$ cat src/rtl/aes_job_scheduler.sv
// aes_job_scheduler: arbitrates two AES requesters (0 = encrypt, 1 = decrypt)
// onto one engine with round-robin grant, one-cycle launch and a held response.
// Optional engine watchdog: define AES_SCHED_TIMEOUT_EN.
module aes_job_scheduler #(
  parameter int NK             = 8,
  parameter int TIMEOUT_CYCLES = 4096
) (
  input  logic            clk,
  input  logic            rst,
  input  logic [1:0]      req_valid,
  output logic [1:0]      req_ready,
  input  logic [255:0]    req_msg,
  input  logic [32*NK-1:0] key,
  output logic            eng_cs_enc,
  output logic            eng_cs_dec,
  output logic            eng_start,
  output logic [127:0]    eng_msg,
  output logic [32*NK-1:0] eng_key,
  input  logic            eng_done,
  input  logic [127:0]    eng_result,
  output logic [1:0]      rsp_valid,
  input  logic [1:0]      rsp_ready,
  output logic [127:0]    rsp_data,
  output logic            rsp_err,
  output logic [15:0]     job_count
);

  typedef enum logic [1:0] {IDLE, ISSUE, WAIT, RESP} state_t;

  state_t          state, state_nxt;
  logic            g;        // grant index of the active job
  logic            last;     // requester served most recently
  logic            gnt;
  logic            accept;
  logic            rsp_hs;
  logic            tmo_hit;
  logic [127:0]    msg_q;
  logic [32*NK-1:0] key_q;

  if (TIMEOUT_CYCLES < 1) begin : g_bad_timeout
    $error("TIMEOUT_CYCLES must be at least 1");
  end

`ifdef AES_SCHED_TIMEOUT_EN
  localparam int CW = $clog2(TIMEOUT_CYCLES + 1);
  logic [CW-1:0] tmo_cnt;
  logic          err_q;
  assign tmo_hit = (tmo_cnt == CW'(TIMEOUT_CYCLES - 1));
`else
  assign tmo_hit = 1'b0;
`endif

  // state register
  always_ff @(posedge clk or negedge rst) begin
    if (!rst) state <= IDLE;
    else      state <= state_nxt;
  end

  // next state, round-robin grant and handshake strobes
  always_comb begin
    state_nxt = state;
    req_ready = 2'b00;
    gnt       = 1'b0;
    accept    = 1'b0;
    rsp_hs    = 1'b0;
    case (state)
      IDLE: if (rst && req_valid != 2'b00) begin
        gnt       = (req_valid == 2'b11) ? ~last : req_valid[1];
        req_ready = gnt ? 2'b10 : 2'b01;
        accept    = 1'b1;
        state_nxt = ISSUE;
      end
      ISSUE: state_nxt = WAIT;
      WAIT: begin
        if (eng_done)     state_nxt = RESP;
        else if (tmo_hit) state_nxt = RESP;
      end
      RESP: if (rsp_ready[g]) begin
        rsp_hs    = 1'b1;
        state_nxt = IDLE;
      end
      default: state_nxt = IDLE;
    endcase
  end

  // job capture, result capture, pointer and completion counter
  always_ff @(posedge clk or negedge rst) begin
    if (!rst) begin
      g         <= 1'b0;
      last      <= 1'b1;
      msg_q     <= '0;
      key_q     <= '0;
      rsp_data  <= '0;
      job_count <= '0;
    end else begin
      if (accept) begin
        g     <= gnt;
        msg_q <= gnt ? req_msg[255:128] : req_msg[127:0];
        key_q <= key;
      end
      if (state == WAIT) begin
        if (eng_done)     rsp_data <= eng_result;
        else if (tmo_hit) rsp_data <= '0;
      end
      if (rsp_hs) begin
        last      <= g;
        job_count <= job_count + 16'd1;
      end
    end
  end

`ifdef AES_SCHED_TIMEOUT_EN
  // watchdog counter and error flag; eng_done wins over the limit
  always_ff @(posedge clk or negedge rst) begin
    if (!rst) begin
      tmo_cnt <= '0;
      err_q   <= 1'b0;
    end else begin
      if (state == ISSUE)     tmo_cnt <= '0;
      else if (state == WAIT) tmo_cnt <= tmo_cnt + CW'(1);
      if (state == WAIT) begin
        if (eng_done)     err_q <= 1'b0;
        else if (tmo_hit) err_q <= 1'b1;
      end
    end
  end
  assign rsp_err = err_q;
`else
  assign rsp_err = 1'b0;
`endif

  assign eng_start  = (state == ISSUE);
  assign eng_cs_enc = (state != IDLE) && !g;
  assign eng_cs_dec = (state != IDLE) &&  g;
  assign eng_msg    = msg_q;
  assign eng_key    = key_q;
  assign rsp_valid  = (state == RESP) ? (g ? 2'b10 : 2'b01) : 2'b00;

endmodule

$ cat config.mk
export PLATFORM = asap7
export DESIGN_NAME = aes_job_scheduler
export DESIGN_NICKNAME = d
export VERILOG_FILES = /design/src/rtl/aes_job_scheduler.sv
export SDC_FILE = /design/constraint.sdc
export NUM_CORES = 1
export LEC_CHECK = 0
export BUFFER_PORTS_ARGS = -buffer_cell BUFx2_ASAP7_75t_R
export CAP_MARGIN = 30
export CORE_AREA = 1 1 39.4 39.6
export CORNER = TC
export CTS_CLUSTER_DIAMETER = 20
export DETAILED_ROUTE_END_ITERATION = 10
export DIE_AREA = 0 0 40.4 40.6
export GPL_TIMING_DRIVEN = 0
export MAX_ROUTING_LAYER = M5
export PLACE_DENSITY = 0.49
export SYNTH_ARGS = -nofsm -noshare
export SYNTH_HDL_FRONTEND = slang
export SYNTH_SLANG_ARGS = --single-unit
$ cat constraint.sdc
# times in ps, capacitances in fF
create_clock -name clk -period 355 [get_ports clk]
set_clock_uncertainty 15 [all_clocks]
set_input_delay 0 -clock clk [delete_from_list [all_inputs] [get_ports clk]]
set_output_delay 0 -clock clk [all_outputs]
set_load 3 [all_outputs]
==> results.cfg, run 1 <==
[cells_and_area]
num_antenna_cells = 0
layout.nets = 7083
area_growth_syn_to_fin_pct = 81.1
drive_gt1_share_pct = 56.9
finish.utilization_pct = 44.4

[clock_tree]
cts_num_sinks = 532
insertion_delay_ps = 95
htreeDepth = 2
clock-root-buffer = BUFx8_ASAP7_75t_R
tritoncts = built
clk_transition_reported_paths_ps = 20
max-clock-path-buffers = 3
cts_buffers = 34

[route]
maxUsedRoutingLayer = M5
antenna_violating_nets_post_route = 0
wl_m2_um = 5560
drt_wl_total_um = 17600
m3WireLength_um = 8330
detailedRoute.firstPassIterationCount = 4
via_per_inst = 6.18
detailroute.via_count = 42100
drt-initial-drc-count = 631
wl_per_cell_um = 2.58
routed-wl-m4_um = 2720
detail_route.drc_violations = 0

[sta]
report.final.setup_viol = 0
timing.final.max_slew_violations = 0
finalCritPeriodShare_pct = 95.3
relative_max_transition_margin_pct = 23.4
hold_violations = 323
tightestPinTransition_ps = 245
finalWorstSetupSlack_ps = 16.8
fin_worst_hold_slack_ps = -70.7
layout_min_cycle_time_ps = 338
grt_setup_unrepaired = yes
fmax_mhz = 2960

[placed_design]
routabilityCongestion = 0.728
dpl_worst_slack_ps = -82.0
buffer_ports.inserted = 1181
dp_hpwl_um = 13000

[power_and_ir_drop]
p_switching_w = 0.00389
power_w = 0.00972
switching_share_pct = 40.1
power.sequential.fraction_pct = 34.8
clock_power_share_pct = 15.0
share_comb_of_total_power_pct = 50.2
internal_power_w = 0.00582
total_leakage_power_nw = 501
power.ir.vdd_worst_mv = 6.62
power_per_cell_area_mw_per_mm2 = 14900

[synthesis]
ys_ff_latch = 532
post_synth_instance_area_um2 = 361
synthesis.area_per_instance_um2 = 0.140
synth_seq_area_share_pct = 55.9
netlist-cell-type-count = 26
synth_cells = 2582
yosysWarnings = 1

[floorplanning]
die_w_um = 40.4
ioPinCount = 1183
placementRows = 142
die_height_um = 40.6
floorplan.die_area_mm2 = 0.00164
fp.coreArea_mm2 = 0.00147
start_util_pct = 24.5

[global_routing]
grt_remaining_overflow = 0
grt_max_degree = 96
vias_in_the_first_global_route = 32100
global_route_wire_length_before_repair_um = 22200
track_usage_pct = 14.9

[setup_path]
cpPeakStageDelay_ps = 71
timing_worst_setup_path_type = reg -> reg
crit_chain = INVx1, AOI21x1, OR5x1, BUFx2, OR4x1, XNOR2x2
cp_data_required_time_ps = 413
timing.critical_path.fanout_max = 9
crit_slowest_cell = DFFASRHQNx1_ASAP7_75t_R
critPathArrivalTime_ps = 396
setup.worst_path.end_class = flip-flop
critical_path.startpoint_type = flip-flop

[run_status]
violations = negative hold slack
status = complete, but fails checks

[job]
max_cap_violations = 0

[min_path]
worst_hold_path_type = in -> reg
-- final timing paths --
path	cells past startpoint	end	start	slack, ps
setup / recovery	6	job_count[12]	g	17
hold reg to reg	1	eng_msg[120]	eng_msg[120]	42
max in group asynchronous	10	eng_key[41]	rst	37
hold / removal	4	eng_msg[101]	req_msg[101]	-71
setup reg to reg	6	job_count[12]	g	17
min in group asynchronous	8	eng_msg[8]	rst	22
-- area by class of cell --
type | instances | area (µm²)
inverter | 661 | 28.9
sequential | 532 | 202
tap | 356 | 10.4
buffer | 172 | 15.3
clock buffer | 50 | 13.0
tie | 533 | 23.3
timing repair buffer | 3293 | 245
clock inverter | 7 | 1.14
multi-input combinational | 1209 | 115
fill | 7615 | 817
-- worst max-delay path, delay by kind of cell (launching register included) --
family | cells | cell delay [ps]
compound gates | 1 | 29
xor+xnor | 1 | 30
buf+inv | 2 | 65
flops | 1 | 71
simple gates | 2 | 101
-- flip-flops by register name, summed over array words and instances, names as in the netlist --
signal	count
eng_key	256
eng_msg	128
g	1
job_count	16
last	1
rsp_data	128
state	2
-- what timing repair did --
action,in CTS,in global routing
setup endpoints to repair,28,388
pin swaps,2,2
resized for setup,30,17
cloned,0,9
hold buffers,947,1136
setup buffers,9,5
endpoints found under the hold margin,721,740
-- cells in the mapped netlist (all sizes together) --
master | number | area [µm²]
AO32 | 1 | 0.117
TIEHI | 1 | 0.0437
AND3 | 257 | 22.5
BUF | 178 | 15.3
OR2 | 1 | 0.0875
AO21 | 387 | 33.9
OAI21 | 2 | 0.233
AND2 | 9 | 0.846
NOR2 | 133 | 11.6
TIELO | 1 | 0.0437
DFFASRHQN | 532 | 202
OR4 | 5 | 0.510
AOI21 | 129 | 15.0
OR3 | 8 | 0.700
OR5 | 4 | 0.467
OA211 | 129 | 15.0
XNOR2 | 14 | 2.27
INV | 661 | 28.9
NAND2 | 130 | 11.4
-- power by group through the flow --
stage               registers, W  clock network (W)  logic, W
floorplan                0.00336                  0   0.00271
global placement         0.00345                  0   0.00435
detailed placement       0.00341                  0   0.00437
CTS                      0.00338            0.00147   0.00463
global route             0.00342            0.00152   0.00506
finish                   0.00338            0.00146   0.00487
-- per-layer routing --
layer,GRT usage [%],up-vias
M7,-,-
M4,6.29,782
M2,23.7,22500
M6,-,0
M3,22.8,3714
M5,3.41,0
M1,-,15200
-- cells in the final DEF (no fill, tap or decap), drive strengths merged --
cell type and n:
AND2 9, DFFASRHQN 532, TIELO 1, OAI21 2, TIEHI 532, OR2 1
OR4 5, OR5 4, CKINVDC 2, AND3 257, AOI21 129, AO32 1
AO21 387, NAND2 130, OR3 8, BUF 3515, INV 666, XNOR2 14
OA211 129, NOR2 133
-- metrics by stage --
| stage | TNS (ps) | area (µm²) | std cells |
|---|---|---|---|
| 3_5_place_dp | -25234 | 483 | 4656 |
| 6_report | 0 | 653 | 6813 |
| 5_1_grt | -0.645 | 653 | 6813 |
| 4_1_cts | -17.7 | 568 | 5666 |
| 3_3_place_gp | -869398 | 480 | 4650 |
| 2_1_floorplan | 0 | 384 | 3113 |
-- cells by family after synthesis --
group	after synthesis	share of synthesized area [%]
and+or+nand+nor	547	13.4
AOI/OAI and AO/OA	648	17.8
DFF	532	55.9
buffers and inverters	839	12.3
xor gates and xnor gates	14	0.631
other	2	0.0243
Note: power is estimated with default switching activity, not from simulation.
==> run 2: changes to the inputs <==
--- a/config.mk
+++ b/config.mk
@@ -7,12 +7,12 @@
 export LEC_CHECK = 0
 export BUFFER_PORTS_ARGS = -buffer_cell BUFx2_ASAP7_75t_R
 export CAP_MARGIN = 30
-export CORE_AREA = 1 1 39.4 39.6
+export CORE_AREA = 1.2 1.2 39.6 39.8
 export CORNER = TC
 export CTS_CLUSTER_DIAMETER = 20
 export DETAILED_ROUTE_END_ITERATION = 10
-export DIE_AREA = 0 0 40.4 40.6
-export GPL_TIMING_DRIVEN = 0
+export DIE_AREA = 0 0 40.8 41
+export GPL_TIMING_DRIVEN = 1
 export MAX_ROUTING_LAYER = M5
 export PLACE_DENSITY = 0.49
 export SYNTH_ARGS = -nofsm -noshare
==> results.cfg, run 2 (synthesis results as in run 1) <==
[sta]
layout_min_cycle_time_ps = 358
fin_worst_hold_slack_ps = -74.2
timing.final.max_slew_violations = 0
tightestPinTransition_ps = 219
finalCritPeriodShare_pct = 101
report.final.setup_viol = 14
grt_setup_unrepaired = yes
fmax_mhz = 2790
total_neg_setup_slack_ps = -19.5
hold_violations = 405
relative_max_transition_margin_pct = 31.6
finalWorstSetupSlack_ps = -3.00

[cells_and_area]
final-seq-area_um2 = 202
final-instance-count-excl-fill = 6647
num_antenna_cells = 0
layout.nets = 6913
drive_gt1_share_pct = 55.8
area_growth_syn_to_fin_pct = 77.1
layout.cell_area.non_filler_um2 = 639
most_common_library_cell_in_the_layout_ignoring_fill_and_taps = BUFx2_ASAP7_75t_R
multiInputGateArea_um2 = 115
finish.utilization_pct = 43.5
most-common-layout-cells = BUFx2_ASAP7_75t_R, INVx1_ASAP7_75t_R, DFFASRHQNx1_ASAP7_75t_R, TIEHIx1_ASAP7_75t_R, AO21x1_ASAP7_75t_R
largest_register_ff_count = 256
fillcell_total = 7549

[setup_path]
timing_worst_setup_path_type = reg -> reg
setup.worst_path.end_class = flip-flop
timing.critical_path.fanout_max = 63
cp_data_required_time_ps = 424
critical_path.startpoint_type = flip-flop
critPathArrivalTime_ps = 427

[route]
detail_route.drc_violations = 0
wl_per_cell_um = 2.44
drt_wl_total_um = 16200
detailedRoute.firstPassIterationCount = 4
antenna_violating_nets_post_route = 0
detailroute.via_count = 40600
via_per_inst = 6.10
drt-initial-drc-count = 780

[clock_tree]
cts_num_sinks = 532
tritoncts = built
clock-root-buffer = BUFx8_ASAP7_75t_R
insertion_delay_ps = 97
clk_transition_reported_paths_ps = 20
htreeDepth = 2
cts_buffers = 34
max-clock-path-buffers = 3

[global_routing]
grt_remaining_overflow = 0
track_usage_pct = 13.5
global_route_wire_length_before_repair_um = 20700
vias_in_the_first_global_route = 31400
grt_max_degree = 108

[power_and_ir_drop]
power_per_cell_area_mw_per_mm2 = 15700
power_w = 0.0100
total_leakage_power_nw = 491
share_comb_of_total_power_pct = 51.4
power.ir.vdd_worst_mv = 6.58
power.sequential.fraction_pct = 33.8
internal_power_w = 0.00607
p_switching_w = 0.00393
clock_power_share_pct = 14.7
switching_share_pct = 39.3

[placed_design]
buffer_ports.inserted = 1181
post_dp_cell_area_um2 = 474
dp_hpwl_um = 11800
dpl.cell_count = 4543
routabilityCongestion = 0.669

[floorplanning]
fp.coreArea_mm2 = 0.00147
die_w_um = 40.8
die_height_um = 41
ioPinCount = 1183
floorplan.die_area_mm2 = 0.00167
placementRows = 142
start_util_pct = 24.5

[min_path]
worst_hold_path_type = in -> reg

[run_status]
violations = negative hold slack, negative setup slack
status = complete, but fails checks

[job]
max_cap_violations = 0
run 2: metal layers:
metal / part of all wire (%) / up-vias / routed length [µm] / global-route usage (%)
M4: 16 / 703 / 2570 / 6.80
M3: 46 / 3431 / 7490 / 19.6
M7: 0 / - / 0 / -
M6: 0 / 0 / 0 / -
M2: 32 / 21600 / 5280 / 21.4
M1: - / 14800 / - / -
M5: 5.5 / 0 / 900 / 3.40
run 2: area by class of cell:
type                       instances  area share (%)
clock inverter                     9           0.132
multi-input combinational       1210            18.0
timing repair buffer            3294            38.4
inverter                         661            4.53
tap                              356            1.63
clock buffer                      52            2.07
tie                              533            3.65
sequential                       532            31.6
run 2: through the flow:
step | setup WS (ps) | hold slack (ps)
finish | -3.00 | -74.2
global route | -4.09 | -82.3
CTS | 1.56 | -87.6
detailed placement | 29.0 | -5.15
global placement | 28.7 | -5.17
floorplan | 58.4 | -41.7
run 2: path summary, 6_finish.rpt:
| check | start | end | slack, ps | cells after the start |
|---|---|---|---|---|
| setup / recovery | state[1] | eng_key[134] | -3 | 5 |
| min in group asynchronous | rst | state[0] | -7 | 5 |
| max in group asynchronous | rst | rsp_data[105] | 76 | 7 |
| setup reg to reg | state[1] | eng_key[134] | -3 | 5 |
| hold reg to reg | eng_msg[95] | eng_msg[95] | 43 | 1 |
| hold / removal | req_msg[101] | eng_msg[101] | -74 | 4 |
run 2: power groups by stage:
stage          sequential [W]  combinational (W)  clock, W
4_1_cts               0.00338            0.00471   0.00149
3_3_place_gp          0.00341            0.00426         0
2_1_floorplan         0.00336            0.00271         0
3_5_place_dp          0.00341            0.00426         0
5_1_grt               0.00342            0.00536   0.00154
6_report              0.00338            0.00515   0.00147
run 2: repair_timing:
item,4_1_cts,5_1_grt
pin swaps,1,6
gates cloned,0,7
setup endpoints to repair,1,74
setup buffers,1,3
gates resized for setup,5,26
hold endpoints to repair,941,521
hold buffers,923,1110
run 2: worst max-delay path, stage by stage (launching register included):
cell and delay [ps]:
DFFASRHQNx1_ASAP7_75t_R 59, OA211x2_ASAP7_75t_R 50, BUFx16f_ASAP7_75t_R 31, BUFx6f_ASAP7_75t_R 56, AND3x1_ASAP7_75t_R 38, AO21x1_ASAP7_75t_R 23
==> run 3: changes to the inputs <==
--- a/config.mk
+++ b/config.mk
@@ -5,13 +5,14 @@
 export SDC_FILE = /design/constraint.sdc
 export NUM_CORES = 1
 export LEC_CHECK = 0
+export ABC_AREA = 1
 export BUFFER_PORTS_ARGS = -buffer_cell BUFx2_ASAP7_75t_R
 export CAP_MARGIN = 30
-export CORE_AREA = 1.2 1.2 39.6 39.8
+export CORE_AREA = 1.2 1.2 39.3 39.5
 export CORNER = TC
 export CTS_CLUSTER_DIAMETER = 20
 export DETAILED_ROUTE_END_ITERATION = 10
-export DIE_AREA = 0 0 40.8 41
+export DIE_AREA = 0 0 40.5 40.7
 export GPL_TIMING_DRIVEN = 1
 export MAX_ROUTING_LAYER = M5
 export PLACE_DENSITY = 0.49
==> results.cfg, run 3 <==
[cells_and_area]
fillcell_total = 7443
most-common-layout-cells = BUFx2_ASAP7_75t_R, INVx1_ASAP7_75t_R, DFFASRHQNx1_ASAP7_75t_R, TIEHIx1_ASAP7_75t_R, NOR2x1_ASAP7_75t_R
multiInputGateArea_um2 = 119
final-instance-count-excl-fill = 6525
drive_gt1_share_pct = 54.0
num_antenna_cells = 0
largest_register_ff_count = 256
final-seq-area_um2 = 202
most_common_library_cell_in_the_layout_ignoring_fill_and_taps = BUFx2_ASAP7_75t_R
area_growth_syn_to_fin_pct = 78.9
layout.nets = 6793

[synthesis]
ys_ff_latch = 532
yosys.cell_count.top_type = INVx1_ASAP7_75t_R
yosys-top-cells-area = DFFASRHQNx1_ASAP7_75t_R, NOR2x1_ASAP7_75t_R, AO21x1_ASAP7_75t_R, INVx1_ASAP7_75t_R, NAND2x1_ASAP7_75t_R
synthesis.area_per_instance_um2 = 0.143
post_synth_instance_area_um2 = 355
yosysWarnings = 1
synth_seq_area_share_pct = 56.9
most_common_flop_cell_mapped_by_yosys = DFFASRHQNx1_ASAP7_75t_R
synth.cells.most_frequent = INVx1_ASAP7_75t_R, DFFASRHQNx1_ASAP7_75t_R, NOR2x1_ASAP7_75t_R
async_reset_ff_share_pct = 100
synth.largest_area_cell = DFFASRHQNx1_ASAP7_75t_R
netlist-cell-type-count = 26
synth_largest_type_area_fraction_pct = 56.9
synth_cells = 2471

[run_status]
status = complete, but fails checks
violations = negative hold slack

[power_and_ir_drop]
p_switching_w = 0.00409
share_comb_of_total_power_pct = 50.2
clock_power_share_pct = 14.9
internal_power_w = 0.00613
switching_share_pct = 40.0
power_per_cell_area_mw_per_mm2 = 16100
power.sequential.fraction_pct = 34.9
power_w = 0.0102
total_leakage_power_nw = 457
power.ir.vdd_worst_mv = 9.88

[sta]
fin_worst_hold_slack_ps = -86.1
layout_min_cycle_time_ps = 354
hold_violations = 372
fmax_mhz = 2820
finalWorstSetupSlack_ps = 0.676
tightestPinTransition_ps = 260
finalCritPeriodShare_pct = 99.8
relative_max_transition_margin_pct = 18.8
report.final.setup_viol = 0
timing.final.max_slew_violations = 0
grt_setup_unrepaired = no

[job]
max_cap_violations = 0

[floorplanning]
die_w_um = 40.5
die_height_um = 40.7
placementRows = 141
floorplan.die_area_mm2 = 0.00165
ioPinCount = 1183
start_util_pct = 24.5
fp.coreArea_mm2 = 0.00145

[clock_tree]
clock-root-buffer = BUFx8_ASAP7_75t_R
cts_num_sinks = 532
insertion_delay_ps = 97
cts_buffers = 35
max-clock-path-buffers = 3
tritoncts = built
htreeDepth = 2
clk_transition_reported_paths_ps = 17

[global_routing]
vias_in_the_first_global_route = 30100
global_route_wire_length_before_repair_um = 19900
grt_max_degree = 174
track_usage_pct = 13.0
grt_remaining_overflow = 0

[route]
detailroute.via_count = 38000
detail_route.drc_violations = 0
detailedRoute.firstPassIterationCount = 4
drt_wl_total_um = 15100
drt-initial-drc-count = 646
via_per_inst = 5.83
wl_per_cell_um = 2.31
antenna_violating_nets_post_route = 0

[placed_design]
buffer_ports.inserted = 1181
dpl_worst_slack_ps = 36.0
dpl.cell_count = 4453
routabilityCongestion = 0.658
dp_hpwl_um = 11400

[min_path]
worst_hold_path_type = in -> reg

[setup_path]
critPathArrivalTime_ps = 418
setup.worst_path.end_class = flip-flop
timing.critical_path.fanout_max = 76
cp_data_required_time_ps = 419
reg2reg_slack_ps = 0.7
critical_path.startpoint_type = flip-flop
timing_worst_setup_path_type = reg -> reg
run 3: changes by cell type after synthesis, sizes merged, moves of 116 or more:
cell / previous run / this run
NOR2: 133 / 423
AND3: 257 / 28
OA211: 129 / 1
AOI21: 129 / 2
AOI22: 0 / 116
NAND2: 130 / 246
run 3: final timing paths:
kind,start,end,cells after the start
hold / removal,req_msg[156],eng_msg[28],3
min in group asynchronous,rst,eng_msg[89],9
setup reg to reg,state[0],eng_key[184],7
max in group asynchronous,rst,last,11
hold reg to reg,eng_msg[42],eng_msg[42],3
setup / recovery,state[0],eng_key[184],7
run 3: worst max-delay path, cell delays in order (launching register included):
cell	delay [ps]
DFFASRHQNx1_ASAP7_75t_R	71
NAND2x2_ASAP7_75t_R	28
NOR2x2_ASAP7_75t_R	25
BUFx10_ASAP7_75t_R	35
BUFx6f_ASAP7_75t_R	43
NOR2x1_ASAP7_75t_R	27
AO21x1_ASAP7_75t_R	21
BUFx2_ASAP7_75t_R	19
run 3: logic make-up after synthesis:
logic type      Yosys count  synth area share, %
buf+inv                 679                 9.65
other cells               2               0.0247
flops                   532                 56.9
compound gates          518                 14.8
xor+xnor                  8                0.362
simple gates            732                 18.3
run 3: routing by layer:
layer  up-vias  track usage (%)  share of wire (%)  wire, µm
M1       14300                -                  -         -
M2       20200             20.6                 34      5100
M3        2743             18.8                 47      7020
M4         872             5.16                 12      1860
M5           0             4.73                7.1      1070
M6           0                -                  0         0
M7           -                -                  0         0
run 3: layout make-up:
cell class                      count  area share, %
Multi-Input combinational cell   1258           18.7
Tie cell                          533           3.68
Clock buffer                       51           2.15
Sequential cell                   532           31.8
Timing Repair Buffer             3240           38.0
Tap cell                          353           1.62
Clock inverter                     12          0.308
Inverter                          546           3.77
run 3: power by group through the flow:
| stage | clock (W) | sequential (W) | combinational [W] |
|---|---|---|---|
| 5_1_grt | 0.00160 | 0.00361 | 0.00537 |
| 3_3_place_gp | 0 | 0.00360 | 0.00461 |
| 2_1_floorplan | 0 | 0.00350 | 0.00305 |
| 6_report | 0.00153 | 0.00356 | 0.00512 |
| 3_5_place_dp | 0 | 0.00359 | 0.00463 |
| 4_1_cts | 0.00155 | 0.00356 | 0.00491 |
run 3: repair_timing:
| action | in CTS | in global routing |
|---|---|---|
| setup buffers | 2 | 13 |
| hold endpoints to repair | 988 | 530 |
| hold buffers | 904 | 1089 |
| pin swaps | 0 | 2 |
| endpoints found under the setup margin | 2 | 3 |
| cloned | 0 | 0 |
| gates resized for setup | 5 | 7 |
run 3: through the flow:
stage | TNS [ps] | util (%) | hold WS (ps) | cell area [µm²]
after detailed placement | 0 | 32.5 | -12.1 | 471
after global placement | 0 | 32.5 | -11.5 | 471
after global routing | 0 | 43.8 | -97.4 | 634
after floorplan | 0 | - | -41.7 | 378
final | 0 | 43.8 | -86.1 | 634
after CTS | -0.357 | 38.2 | -104 | 553
